==> src/rtl/seq_ctrl_pkg.sv <==
// Shared definitions for the "100" detector run controller.
package seq_ctrl_pkg;

  typedef enum logic [1:0] {
    S_IDLE  = 2'd0,
    S_SHIFT = 2'd1,
    S_FLUSH = 2'd2,
    S_DONE  = 2'd3
  } state_t;

  localparam int FLUSH_CYC = 1;

endpackage

==> src/rtl/seq_piso.sv <==
// Parallel-load, LSB-first shift register feeding the serial pattern.
module seq_piso #(
  parameter int DATA_W = 6
) (
  input  logic              clk,
  input  logic              rst_n,
  input  logic              i_load,
  input  logic              i_shift,
  input  logic [DATA_W-1:0] i_data,
  output logic              o_lsb
);

  logic [DATA_W-1:0] r_shreg;

  always_ff @(posedge clk or negedge rst_n) begin
    if (!rst_n)       r_shreg <= '0;
    else if (i_load)  r_shreg <= i_data;
    else if (i_shift) r_shreg <= r_shreg >> 1;
  end

  assign o_lsb = r_shreg[0];

endmodule

==> src/rtl/seq_detect_ctrl.sv <==
// Run controller: serializes a pattern into a "100" detector and counts its hits
// over the len-sample window that trails the serial stream by one cycle.
module seq_detect_ctrl
  import seq_ctrl_pkg::*;
#(
  parameter int DATA_W = 6,
  parameter int LEN_W  = 3,
  parameter int CNT_W  = 4
) (
  input  logic              clk,
  input  logic              rst_n,
  input  logic              i_start,
  input  logic [DATA_W-1:0] i_data_in,
  input  logic [LEN_W-1:0]  i_len,
  output logic              o_x_out,
  input  logic              i_y_in,
  output logic              o_busy,
  output logic              o_done,
  output logic [CNT_W-1:0]  o_hit_cnt
);

  localparam logic [LEN_W-1:0] LEN_MAX = LEN_W'(DATA_W);
  localparam logic [CNT_W-1:0] CNT_MAX = '1;

  state_t             r_state, w_next;
  logic [LEN_W-1:0]   r_rem;
  logic               r_x;
  logic               r_samp;
  logic [CNT_W-1:0]   r_cnt;
  logic [LEN_W-1:0]   w_len_c;
  logic               w_accept, w_load, w_shift, w_samp_en, w_lsb;

  assign w_len_c = (i_len > LEN_MAX) ? LEN_MAX : i_len;

  seq_piso #(.DATA_W(DATA_W)) u_piso (
    .clk     (clk),
    .rst_n   (rst_n),
    .i_load  (w_load),
    .i_shift (w_shift),
    .i_data  (i_data_in >> 1),
    .o_lsb   (w_lsb)
  );

  always_ff @(posedge clk or negedge rst_n) begin
    if (!rst_n) r_state <= S_IDLE;
    else        r_state <= w_next;
  end

  always_comb begin
    w_next   = r_state;
    w_accept = 1'b0;
    w_load   = 1'b0;
    w_shift  = 1'b0;
    case (r_state)
      S_IDLE, S_DONE: begin
        if (i_start) begin
          w_accept = 1'b1;
          w_load   = (w_len_c != '0);
          w_next   = (w_len_c != '0) ? S_SHIFT : S_DONE;
        end else begin
          w_next = S_IDLE;
        end
      end
      S_SHIFT: begin
        if (r_rem != '0) w_shift = 1'b1;
        else             w_next  = S_FLUSH;
      end
      S_FLUSH: w_next = S_DONE;
      default: w_next = S_IDLE;
    endcase
  end

  // y lags x by one cycle, so the first SHIFT cycle is skipped and FLUSH is sampled
  assign w_samp_en = ((r_state == S_SHIFT) && r_samp) || (r_state == S_FLUSH);

  always_ff @(posedge clk or negedge rst_n) begin
    if (!rst_n) begin
      r_x    <= 1'b0;
      r_rem  <= '0;
      r_samp <= 1'b0;
      r_cnt  <= '0;
    end else begin
      r_samp <= (r_state == S_SHIFT);
      if (w_load)       r_x <= i_data_in[0];
      else if (w_shift) r_x <= w_lsb;
      else              r_x <= 1'b0;
      if (w_load)       r_rem <= w_len_c - 1'b1;
      else if (w_shift) r_rem <= r_rem - 1'b1;
      if (w_accept)
        r_cnt <= '0;
      else if (w_samp_en && i_y_in && (r_cnt != CNT_MAX))
        r_cnt <= r_cnt + 1'b1;
    end
  end

  assign o_x_out   = r_x;
  assign o_busy    = (r_state == S_SHIFT) || (r_state == S_FLUSH);
  assign o_done    = (r_state == S_DONE);
  assign o_hit_cnt = r_cnt;

endmodule

==> config.mk <==
export PLATFORM = ihp-sg13g2
export DESIGN_NAME = seq_detect_ctrl
export DESIGN_NICKNAME = d
export VERILOG_FILES = /design/src/rtl/seq_ctrl_pkg.sv /design/src/rtl/seq_piso.sv /design/src/rtl/seq_detect_ctrl.sv
export SDC_FILE = /design/constraint.sdc
export NUM_CORES = 1
export LEC_CHECK = 0
export BUFFER_PORTS_ARGS = -buffer_cell sg13g2_buf_4
export CORE_AREA = 18 18 81 84
export CTS_BUF_LIST = sg13g2_buf_16
export DETAILED_ROUTE_END_ITERATION = 10
export DIE_AREA = 0 0 99 102
export GPL_TIMING_DRIVEN = 0
export HOLD_SLACK_MARGIN = 0.03
export PLACE_DENSITY_LB_ADDON = 0.15
export SYNTH_ARGS = -nofsm -noshare
export SYNTH_HDL_FRONTEND = slang
export SYNTH_SLANG_ARGS = --single-unit
==> constraint.sdc <==
create_clock -name clk -period 0.96 [get_ports clk]
set_input_delay 0.144 -clock clk [delete_from_list [all_inputs] [get_ports clk]]
set_output_delay 0.144 -clock clk [all_outputs]
set_load 0.005 [all_outputs]
**After elaboration in Yosys (flattened, before gate mapping)**

Cells that the tools add are included.

- Flip-flop bits (word level): 17
- Bits in latches: 0
- Bits in writable memories: 0
- ROM bits: 0
- Bits of input ports: 13
- Output and inout port bits: 7
- Word-level logic and storage cells: 45
- Memories kept: 0

- Add/sub/neg operators: 3
- Multipliers: 0
- Divide/modulo/power cells: 0
- Magnitude comparators: 1
- Eq/ne operators: 5
- Shift operators: 0
- Muxes and demuxes: 19
- Bitwise operators: 0
- Reductions and logical operators: 11

Operators with widths:

| operator | number |
|---|---|
| $mux 6 | 2 |
| $mux 3 | 3 |
| $mux 1 | 8 |
| $mux 4 | 2 |
| $mux 2 | 3 |
| $pmux 2 s3 | 1 |
| $reduce_bool 3->1 | 2 |
| $sub 3x1->3 const B | 2 |
| $add 4x1->4 const B | 1 |
| $eq 2x2->1 const B | 2 |
| $ne 4x4->1 const B | 1 |
| $reduce_bool 2->1 | 2 |
| $gt 3x3->1 const B | 1 |
| $logic_and 1x1->1 | 3 |
| $eq 2x1->1 const B | 1 |
| $logic_not 2->1 | 1 |
| $logic_or 1x1->1 | 2 |
| $ne 2x2->1 const B | 1 |
| $reduce_or 2->1 | 1 |

**Logic depth before layout (Yosys ltp)**

Gate-level depths: netlist of run 1.

- Depth after elaboration: 7
- Mapped depth: 6

**Hierarchy**

Synthesis of run 1 repeated with hierarchy kept, for this count alone.

- Cell total of the unflattened synthesis: 90
- Area total of the unflattened synthesis: 1598.4 µm²

By module, submodules not included:

| module | instances | cells an instance | area each (µm²) |
|---|---|---|---|
| seq_detect_ctrl | 1 | 70 | 1083.1 |
| seq_piso | 1 | 20 | 515.3 |

**Least setup slack after synthesis of run 1**

No wires, ideal clock.

- Path type: register to register
- From: reg r_state[0]
- To: reg r_rem[1]
- Setup time: 0.127 ns
- Arrival time: 0.937 ns
- Setup slack: -0.104 ns
- Stages on the path, launching flop included: 7
- Cells stage by stage: dfrbpq_1 > xnor2_1 > inv_2 > nor3_2 > nor2_2 > o21ai_1 > nand3_1

- Word-level cells in the longest chain between the ends: 4
- Elaborated cells on any way between the ends: 8
- Those cells by class: eq/ne: 2; mux: 3; reduce/logical: 3

RTL lines:

| element | line | source |
|---|---|---|
| start: declaration | seq_detect_ctrl.sv:25 | `state_t r_state, w_next;` |
| start signal: assignment | seq_detect_ctrl.sv:46 | `else r_state <= w_next;` |
| $eq 2x2->1 / $logic_not 2->1 (equally long branches) | seq_detect_ctrl.sv:54 | `case (r_state)` |
| $reduce_or 2->1 | seq_detect_ctrl.sv:54 |  |
| $mux 1 | seq_detect_ctrl.sv:54 |  |
| $mux 3 / $reduce_bool 2->1 (equally long branches) | n/a |  |
| end signal: assignment | seq_detect_ctrl.sv:87 | `if (w_load) r_rem <= w_len_c - 1'b1;` |
| end signal: assignment | seq_detect_ctrl.sv:88 | `else if (w_shift) r_rem <= r_rem - 1'b1;` |
| end: declaration | seq_detect_ctrl.sv:26 | `logic [LEN_W-1:0] r_rem;` |

Several ways; a longest one is shown, not always the timed one.
A chain may end at the register's enable or synchronous reset.

**Worst setup path in the final report of run 1**

Same ends and word-level chain as after synthesis.

==> results.ini, run 1 <==
[hold_path]
hold_path_class = in -> reg
hp-start = i_data_in[5]

[grt]
grt_pass1_vias = 856
track_usage = 0.0489
grt_antenna_before_repair = 0
grt_max_degree = 9
grt_overflow_total = 0
grt_pass1_wl_um = 5260

[timing]
fmax_mhz = 1000
maxSlewViolCount = 0
tightest_slew_ns = 0.234
period_share = 1.04
skew_ns = 0.00169
fin_ws_ns = -0.0374
max_slew_margin = 0.907
hold_viol = 0
fin_crit_ns = 0.997
setup_viol = 5
rsz0062_at_grt = yes
fanout_violations = 0

[flow_run]
drv_cap = 0

[logic_synthesis]
yosys_warnings = 1
syn_area_mm2 = 0.00149
ys_types = 22
synth_compound_area_frac = 0.130
ys_ff_latch = 16
synth_comb_area_leader = simple AND/OR/NAND/NOR gates
yosys-top-cells-area = dfrbpq_1 (53%), nand2_1 (5.4%), o21ai_1 (4.9%)
synth_top_area_share = 0.526
avgSynthCellArea_um2 = 16.0
synth_xor_area_frac = 0.00973
yosys.area_share.simple = 0.268
yosysTopAreaCell = dfrbpq_1
synth_mux_area_frac = 0.0365
synth-seq-area-share = 0.526
synth_fp_nets = 106
synthCells = 93

[critical_path]
crit_fanout = 5
endpoint = r_rem[1]$_DFFE_PN0P_
critPathSlowestCell = dfrbpq_2
reg2regPathDepth = 7
cp-end-kind = flop
critPathArrivalTime_ns = 1.00
cp.required_ns = 0.96
worstSetupStartpoint = r_state[0]$_DFFE_PN0P_
setup.worst_path.class = reg -> reg
rrSetupSlack_ns = -0.04
cp-start-kind = flop
cp_slowest_stage_delay_ns = 0.20
rr_startpoint = r_state[0]$_DFFE_PN0P_
cp_cell_sequence = xnor2_1 -> inv_2 -> nor3_2 -> buf_8 -> nor2_2 -> o21ai_1 -> nand3_1
rr_endpoint = r_rem[1]$_DFFE_PN0P_

[route]
drt_iter0_markers = 29
routed_wl_um = 3260
dr_total_vias = 839
drt-pass1-iter-count = 4
drt-vias-per-instance = 5.63
antenna_left = 0
wire_per_inst_um = 21.8
drc_errors = 0

[clock_tree]
ctsRootBufferMaster = buf_16
cts_buffer_depth = 2
cts_tree = built
cts_sinks = 16
clk_pin_slew_ns = 0.02
htreeDepth = 2
cts_hold_buf = 0
numCtsBuffers = 5
worstSkewPairLatency_ns = 0.13

[outcome]
status = complete, but fails checks
violations = negative setup slack

[placement]
dp_hpwl_um = 2120
pre_cts_ws_ns = -0.296
gp_congestion = 0.470
io_buffers = 19
dpl.cell_count = 115
dpl_cell_area_mm2 = 0.00179

[floorplanning]
die_height_um = 102
pin_count = 20
dieWidth_um = 99
n_tap_cell = 0
dieArea_mm2 = 0.0101
rows = 17
coreArea_mm2 = 0.00401
start_util = 0.372

[cells_and_area]
stdcell_area_mm2 = 0.00235
nets = 162
syn2layout_area_growth_pct = 57.3
drive_above_1_share = 0.329
num_antenna_cells = 0
final_cells = 149

[power_and_ir_drop]
peakVddDrop_uv = 12900
p_leak_nw = 125
power_per_cell_area_mw_per_mm2 = 1640

[layout by cell type (no fill, tap or decap), types with 5 or more instances in the layout]
master and instances:
a21oi_1 6, buf_1 20, buf_16 5, buf_2 5
buf_4 20, dfrbpq_1 14, inv_1 9, nand2_1 7
nor2_1 6, nor3_1 5, o21ai_1 8
[metrics by stage]
| step | TNS [ns] | util | power, mW | hold WS (ns) |
|---|---|---|---|---|
| after global placement | -1.11 | 0.442 | 2.29 | 0.285 |
| after detailed placement | -1.36 | 0.447 | 2.32 | 0.296 |
| after global routing | -0.731 | 0.585 | 4.08 | 0.174 |
| after floorplan | -0.0979 | - | 1.99 | 0.240 |
| final | -0.0852 | 0.585 | 3.85 | 0.172 |
| after CTS | -0.0483 | 0.549 | 3.62 | 0.175 |
[synth_stat cells]
| library cell | instances |
|---|---|
| dfrbpq_1 | 16 |
| nand2_1 | 11 |
| o21ai_1 | 8 |
| a21oi_1 | 7 |
| inv_1 | 7 |
| nor2_1 | 7 |
| nor3_1 | 6 |
| a22oi_1 | 4 |
| nand3_1 | 4 |
| and2_1 | 3 |
| mux2_1 | 3 |
| nand2b_1 | 3 |
| or2_1 | 3 |
| nor2_2 | 2 |
| nor2b_1 | 2 |
| a221oi_1 | 1 |
| and3_1 | 1 |
| and4_1 | 1 |
| inv_2 | 1 |
| nand3b_1 | 1 |
| nor3_2 | 1 |
| xnor2_1 | 1 |
[where the power goes]
part / switching, mW / total, mW / internal [mW]
Combinational: 0.601 / 1.40 / 0.800
Sequential: 0.141 / 1.44 / 1.30
Clock: 0.248 / 1.01 / 0.763
[timing repair]
| action | CTS | global route |
|---|---|---|
| resized for setup | 7 | 14 |
| pin swaps | 7 | 6 |
| endpoints found under the setup margin | 9 | 12 |
| setup buffers | 20 | 10 |
[worst min path at each step]
stage                                          to  cells past startpoint  slack, ns
floorplan                o_hit_cnt[0]$_DFFE_PN0P_                      0       0.24
global placement    u_piso.r_shreg[0]$_DFFE_PN0P_                      2       0.28
detailed placement  u_piso.r_shreg[0]$_DFFE_PN0P_                      2       0.30
CTS                             o_x_out$_DFF_PN0_                      1       0.18
global route        u_piso.r_shreg[4]$_DFFE_PN0P_                      3       0.17
finish              u_piso.r_shreg[4]$_DFFE_PN0P_                      3       0.17
[critical path, delay by kind of cell, from the launching register on]
kind	cells	cell delay, ns
and+or+nand+nor	3	0.26
AOI/OAI and AO/OA	1	0.10
xor gates and xnor gates	1	0.12
DFF	1	0.20
buffers and inverters	2	0.17
[registers in the layout, indices dropped and copies added, names as in the netlist]
name,count
o_hit_cnt,4
o_x_out,1
r_rem,3
r_samp,1
r_state,2
u_piso.r_shreg,5
[area by class of cell]
class / instances / area [um2]
fillers: 212 / 1660
inverters: 8 / 45.4
clock inverters: 2 / 10.9
clock buffers: 5 / 227
repair buffers: 49 / 575
flip-flops and latches: 16 / 787
multi-input cells: 69 / 700
[routing by layer]
layer | track usage | wire length, um | vias up
Metal1 | - | - | 448
Metal2 | 0.134 | 1860 | 371
Metal3 | 0.0687 | 1280 | 20
Metal4 | 0 | 113 | 0
Metal5 | 0 | 0 | -
[logic make-up after synthesis]
group,after synthesis
xor gates and xnor gates,1
DFF,16
AOI/OAI and AO/OA,20
and+or+nand+nor,45
buffers and inverters,8
muxes,3
Note: power is estimated with default switching activity, not from simulation.
==> inputs of run 2 (changes only) <==
- GPL_TIMING_DRIVEN: 0 -> not set
==> run 2 against run 1 <==
  * The flow now finishes without violations
  * Largest power group unchanged
  * Combinational power decreased by 17%
  * Non-clock buffer count decreased by 8
  * Setup slack improved by 0.052 ns
  * Cell count decreased by 4.7%
  * Core utilization decreased by 3.1 points
  * Clock power about the same
  * Critical path depth unchanged
  * Critical path type unchanged
  * Critical endpoint is now u_piso.r_shreg[4]$_DFFE_PN0P_
  * Cell area decreased by 5.3%
  * Via count decreased by 8.5%
==> results.ini, run 2 (synthesized netlist as in run 1, its figures left out) <==
[cells_and_area]
drive_above_1_share = 0.303
layout_common_cells = buf_4 (19), buf_1 (15), dfrbpq_1 (14)
largest_register_ffs = 5
syn2layout_area_growth_pct = 49.0
nets = 154
top_register = u_piso.r_shreg
final_common_cell = buf_4
final_cells = 142
num_antenna_cells = 0

[critical_path]
cp-end-kind = flop
cp.depth = 7
critPathBufInv = 3
rr_endpoint = u_piso.r_shreg[4]$_DFFE_PN0P_
cp.required_ns = 0.96
critPathSlowestCell = dfrbpq_2
cp_slowest_stage_delay_ns = 0.18
endpoint = u_piso.r_shreg[4]$_DFFE_PN0P_
crit_fanout = 7
worstSetupStartpoint = r_state[1]$_DFFE_PN0P_
rrSetupSlack_ns = 0.01
path_delay_family = buffers and inverters
setup.worst_path.class = reg -> reg
reg2regPathDepth = 7
cp_cell_sequence = xnor2_1 -> inv_2 -> nor3_2 -> buf_2 -> buf_8 -> nand2_2 -> o21ai_1
critPathArrivalTime_ns = 0.95
cp-start-kind = flop
rr_startpoint = r_state[1]$_DFFE_PN0P_

[grt]
grt_pass1_vias = 779
metal2_usage = 0.125
grt_pass1_wl_um = 4870
grt_use_metal4 = 0
grt_max_degree = 9
track_usage = 0.0458
top_usage_layer = Metal2
grt_antenna_before_repair = 0
grt_overflow_total = 0
use_metal3 = 0.0647

[floorplanning]
start_util = 0.372
dieArea_mm2 = 0.0101
coreArea_mm2 = 0.00401
dieWidth_um = 99
n_tap_cell = 0
pin_count = 20
die_height_um = 102
rows = 17

[clock_tree]
worstSkewPairLatency_ns = 0.13
htreeDepth = 2
cts_sinks = 16
cts_buffer_depth = 2
clk_pin_slew_ns = 0.02
numCtsBuffers = 5
cts_tree = built
ctsRootBufferMaster = buf_16

[route]
drt_iter0_markers = 31
drc_errors = 0
drt-vias-per-instance = 5.41
routed_wl_um = 2910
antenna_left = 0
dr_total_vias = 768
wire_per_inst_um = 20.5
drt-pass1-iter-count = 4

[timing]
max_slew_margin = 0.924
tns_ns = 0
fanout_violations = 0
setup_viol = 0
maxSlewViolCount = 0
period_share = 0.985
fmax_mhz = 1060
fin_crit_ns = 0.946
tightest_slew_ns = 0.189
hold_viol = 0
fin_ws_ns = 0.0145
rsz0062_at_grt = yes
skew_ns = 0.000603

[hold_path]
hold_path_class = in -> reg

[placement]
dpl.cell_count = 131
io_buffers = 19
dp_hpwl_um = 2310
gp_congestion = 0.459
pre_cts_ws_ns = -0.0289

[power_and_ir_drop]
peakVddDrop_uv = 5630
p_leak_nw = 128
power_per_cell_area_mw_per_mm2 = 1600

[flow_run]
drv_cap = 0

[outcome]
status = finished clean

run 2: cell types whose count changed in the layout (fill, tap and decap cells not counted), sizes merged:
cell	delta
inv	+1
buf	-8
run 2: timing repair:
item                       in CTS  in global routing
setup endpoints to repair       8                 12
pin swaps                       9                  9
gates resized for setup         4                  3
hold buffers                    0                  0
setup buffers                   2                  2
run 2: worst min-delay path by stage:
stage	end	slack (ns)	start	cells after the start
2_1_floorplan	o_hit_cnt[0]$_DFFE_PN0P_	0.24	rst_n	0
3_3_place_gp	u_piso.r_shreg[0]$_DFFE_PN0P_	0.29	u_piso.r_shreg[0]$_DFFE_PN0P_	2
3_5_place_dp	u_piso.r_shreg[0]$_DFFE_PN0P_	0.29	u_piso.r_shreg[0]$_DFFE_PN0P_	2
4_1_cts	u_piso.r_shreg[2]$_DFFE_PN0P_	0.17	i_data_in[3]	3
5_1_grt	u_piso.r_shreg[2]$_DFFE_PN0P_	0.18	i_data_in[3]	3
6_report	u_piso.r_shreg[2]$_DFFE_PN0P_	0.18	i_data_in[3]	3
run 2: report_power, final:
group	total (mW)	internal, mW	switching, mW
clock	1.01	0.766	0.245
combinational	1.16	0.620	0.537
sequential	1.40	1.30	0.0973
run 2: per-layer routing:
metal	vias up	routed length (um)
Metal5	-	0
Metal4	0	53
Metal3	12	1180
Metal2	325	1670
Metal1	431	-
run 2: per-stage QoR:
| stage | utilization | hold WS (ns) | instance area (um2) | power (mW) |
|---|---|---|---|---|
| finish | 0.554 | 0.179 | 2220 | 3.57 |
| global placement | 0.482 | 0.285 | 1930 | 2.50 |
| global route | 0.554 | 0.181 | 2220 | 3.79 |
| CTS | 0.550 | 0.175 | 2210 | 3.57 |
| detailed placement | 0.482 | 0.293 | 1930 | 2.53 |
| floorplan | - | 0.240 | 1500 | 1.99 |
run 2: area by class of cell:
class,count,area (um2)
Clock buffer,5,227
Clock inverter,3,16.3
Fill cell,226,1790
Inverter,8,45.4
Multi-Input combinational cell,69,684
Sequential cell,16,787
Timing Repair Buffer,41,463
run 2: worst reg2reg max path, delay by kind of cell (launching register included):
family	cells	stage delay, ns
xor gates and xnor gates	1	0.12
AOI/OAI and AO/OA	1	0.04
and+or+nand+nor	2	0.19
DFF	1	0.18
buffers and inverters	3	0.28
==> inputs of run 3 (changes only) <==
- ABC_AREA: not set -> 1
==> run 3 against run 2 <==
  * Sequential power up 3%
  * Die area unchanged
  * Largest cell class unchanged
  * Via count down 5.1%
  * Critical path type unchanged
  * First-iteration DRC count up 35%
  * Critical endpoint is now r_rem[1]$_DFFE_PN0P_
  * Register-to-register slack worse by 0.08 ns
  * Clock skew about the same
  * Non-clock buffer count down 4
  * The run now ends with negative setup slack unresolved
  * Clock power about the same
  * Routed wire length up 3.0%
  * Cell count up 0.70%
  * Global-route usage down 0.15 points
  * Synthesized cell count up 5.4%
==> results.ini, run 3 <==
[clock_tree]
worstSkewPairLatency_ns = 0.13
cts_hold_buf = 0
cts_tree = built
ctsRootBufferMaster = buf_16
cts_buffer_depth = 2
htreeDepth = 2
numCtsBuffers = 5
cts_sinks = 16
clk_pin_slew_ns = 0.02

[logic_synthesis]
synthCells = 98
synth_flop_cell = dfrbpq_1
ys_top_cells_by_count = nand2_1 (20), dfrbpq_1 (16), inv_1 (14)
synth_mux_area_frac = 0
yosys.area_share.simple = 0.249
synth-seq-area-share = 0.535
synth_compound_area_frac = 0.139
ys_ff_latch = 16
ys_types = 20
synth_comb_area_leader = simple AND/OR/NAND/NOR gates
synth_most_common_cell = nand2_1
synth_fp_nets = 111
yosys-top-cells-area = dfrbpq_1 (54%), nand2_1 (9.9%), inv_1 (5.2%)
synth_top_area_share = 0.535
syn_area_mm2 = 0.00146
yosys_warnings = 1
yosysTopAreaCell = dfrbpq_1
synth_xor_area_frac = 0.00991
avgSynthCellArea_um2 = 14.9

[grt]
track_usage = 0.0443
grt_pass1_wl_um = 4750
grt_overflow_total = 0
grt_antenna_before_repair = 0
grt_max_degree = 9
grt_pass1_vias = 786

[floorplanning]
pin_count = 20
n_tap_cell = 0
rows = 17
dieWidth_um = 99
start_util = 0.365
die_height_um = 102
dieArea_mm2 = 0.0101
coreArea_mm2 = 0.00401

[critical_path]
critPathArrivalTime_ns = 1.04
reg2regPathDepth = 8
cp-start-kind = flop
setup.worst_path.class = reg -> reg
rr_startpoint = r_state[1]$_DFFE_PN0P_
crit_fanout = 4
rr_endpoint = r_rem[1]$_DFFE_PN0P_
rrSetupSlack_ns = -0.06
cp.required_ns = 0.97
cp-end-kind = flop

[placement]
gp_congestion = 0.455
io_buffers = 19
pre_cts_ws_ns = -0.0223
dp_hpwl_um = 2120

[timing]
maxSlewViolCount = 0
rsz0062_at_grt = yes
hold_viol = 0
setup_viol = 5
max_slew_margin = 0.927
tightest_slew_ns = 0.182
period_share = 1.06
skew_ns = 0.000369
fin_crit_ns = 1.02
fanout_violations = 0
fin_ws_ns = -0.0605
tns_ns = -0.129
fmax_mhz = 980

[route]
wire_per_inst_um = 20.9
drt-vias-per-instance = 5.10
drt_iter0_markers = 42
drc_errors = 0
antenna_left = 0
routed_wl_um = 3000
drt-pass1-iter-count = 2
dr_total_vias = 729

[cells_and_area]
nets = 155
syn2layout_area_growth_pct = 55.5
largest_register_ffs = 5
final_common_cell = buf_4
drive_above_1_share = 0.413
layout_common_cells = buf_4 (18), inv_1 (16), dfrbpq_1 (15)
top_register = u_piso.r_shreg
multi_input_area_um2 = 666
n_fill_cell = 227
num_antenna_cells = 0
regArea_um2 = 786

[power_and_ir_drop]
power_mw = 3.93
peakVddDrop_uv = 13600
p_leak_nw = 128
power_per_cell_area_mw_per_mm2 = 1730

[outcome]
status = complete, but fails checks
violations = negative setup slack

[hold_path]
hold_depth = 3
hold_path_class = in -> reg
hp-start = i_data_in[0]
hold_path_end = o_x_out$_DFF_PN0_

[flow_run]
drv_cap = 0

-- run 3: metal layers --
metal   wire length, um  global-route usage  part of all wire  up-vias
Metal2             1900               0.118              0.63      306
Metal3             1100              0.0647              0.37        0
Metal1                -                   -                 -      423
Metal5                0                   0                 0        -
Metal4                0                   0                 0        0
-- run 3: cell families (layout without fill, tap and decap cells) --
| family | after synthesis | after routing |
|---|---|---|
| XOR/XNOR | 1 | 1 |
| buffers and inverters | 16 | 61 |
| AO/OA/AOI/OAI | 21 | 21 |
| flip-flops | 16 | 16 |
| AND/OR/NAND/NOR | 44 | 44 |
-- run 3: critical path, cell delays in order, from the launching register on --
cell and delay [ns]:
dfrbpq_2 0.18, xnor2_1 0.17, nand3_1 0.14, buf_2 0.13, a21oi_2 0.08, nand2_2 0.07, nand2_2 0.05, nand2_2 0.05
nand2_2 0.03
-- run 3: what timing repair did --
action / CTS / global route
cloned: 0 / 0
pin swaps: 3 / 10
endpoints found under the setup margin: 5 / 14
gates resized for setup: 4 / 26
setup buffers: 2 / 2
-- run 3: cell type report --
cell class                 instances  area share
multi-input combinational         66       0.292
timing repair buffer              37       0.210
sequential                        16       0.345
clock inverter                     3     0.00717
inverter                          16      0.0454
clock buffer                       5      0.0996
-- run 3: how the worst max path moves through the flow --
| stage | from | to | slack, ns | cells after the start |
|---|---|---|---|---|
| global placement | r_state[1]$_DFFE_PN0P_ | o_hit_cnt[1]$_DFFE_PN0P_ | -0.007 | 8 |
| floorplan | r_state[1]$_DFFE_PN0P_ | r_rem[1]$_DFFE_PN0P_ | -0.04 | 8 |
| detailed placement | r_state[1]$_DFFE_PN0P_ | o_hit_cnt[1]$_DFFE_PN0P_ | -0.02 | 8 |
| finish | r_state[1]$_DFFE_PN0P_ | r_rem[1]$_DFFE_PN0P_ | -0.06 | 8 |
| global route | r_state[1]$_DFFE_PN0P_ | r_rem[1]$_DFFE_PN0P_ | -0.14 | 8 |
| CTS | r_state[0]$_DFFE_PN0P_ | r_rem[1]$_DFFE_PN0P_ | -0.004 | 9 |
-- run 3: where the power goes --
group / switching (mW) / internal [mW]
clock: 0.253 / 0.766
combinational: 0.736 / 0.742
sequential: 0.120 / 1.32
total: 1.11 / 2.83
-- run 3: per-stage QoR --
step | cell area, um2 | util | hold slack [ns] | std cells
after detailed placement | 1850 | 0.462 | 0.292 | 131
after global routing | 2280 | 0.568 | 0.171 | 143
after global placement | 1850 | 0.462 | 0.284 | 131
after floorplan | 1470 | - | 0.241 | 98
final | 2280 | 0.568 | 0.175 | 143
after CTS | 2120 | 0.529 | 0.174 | 141
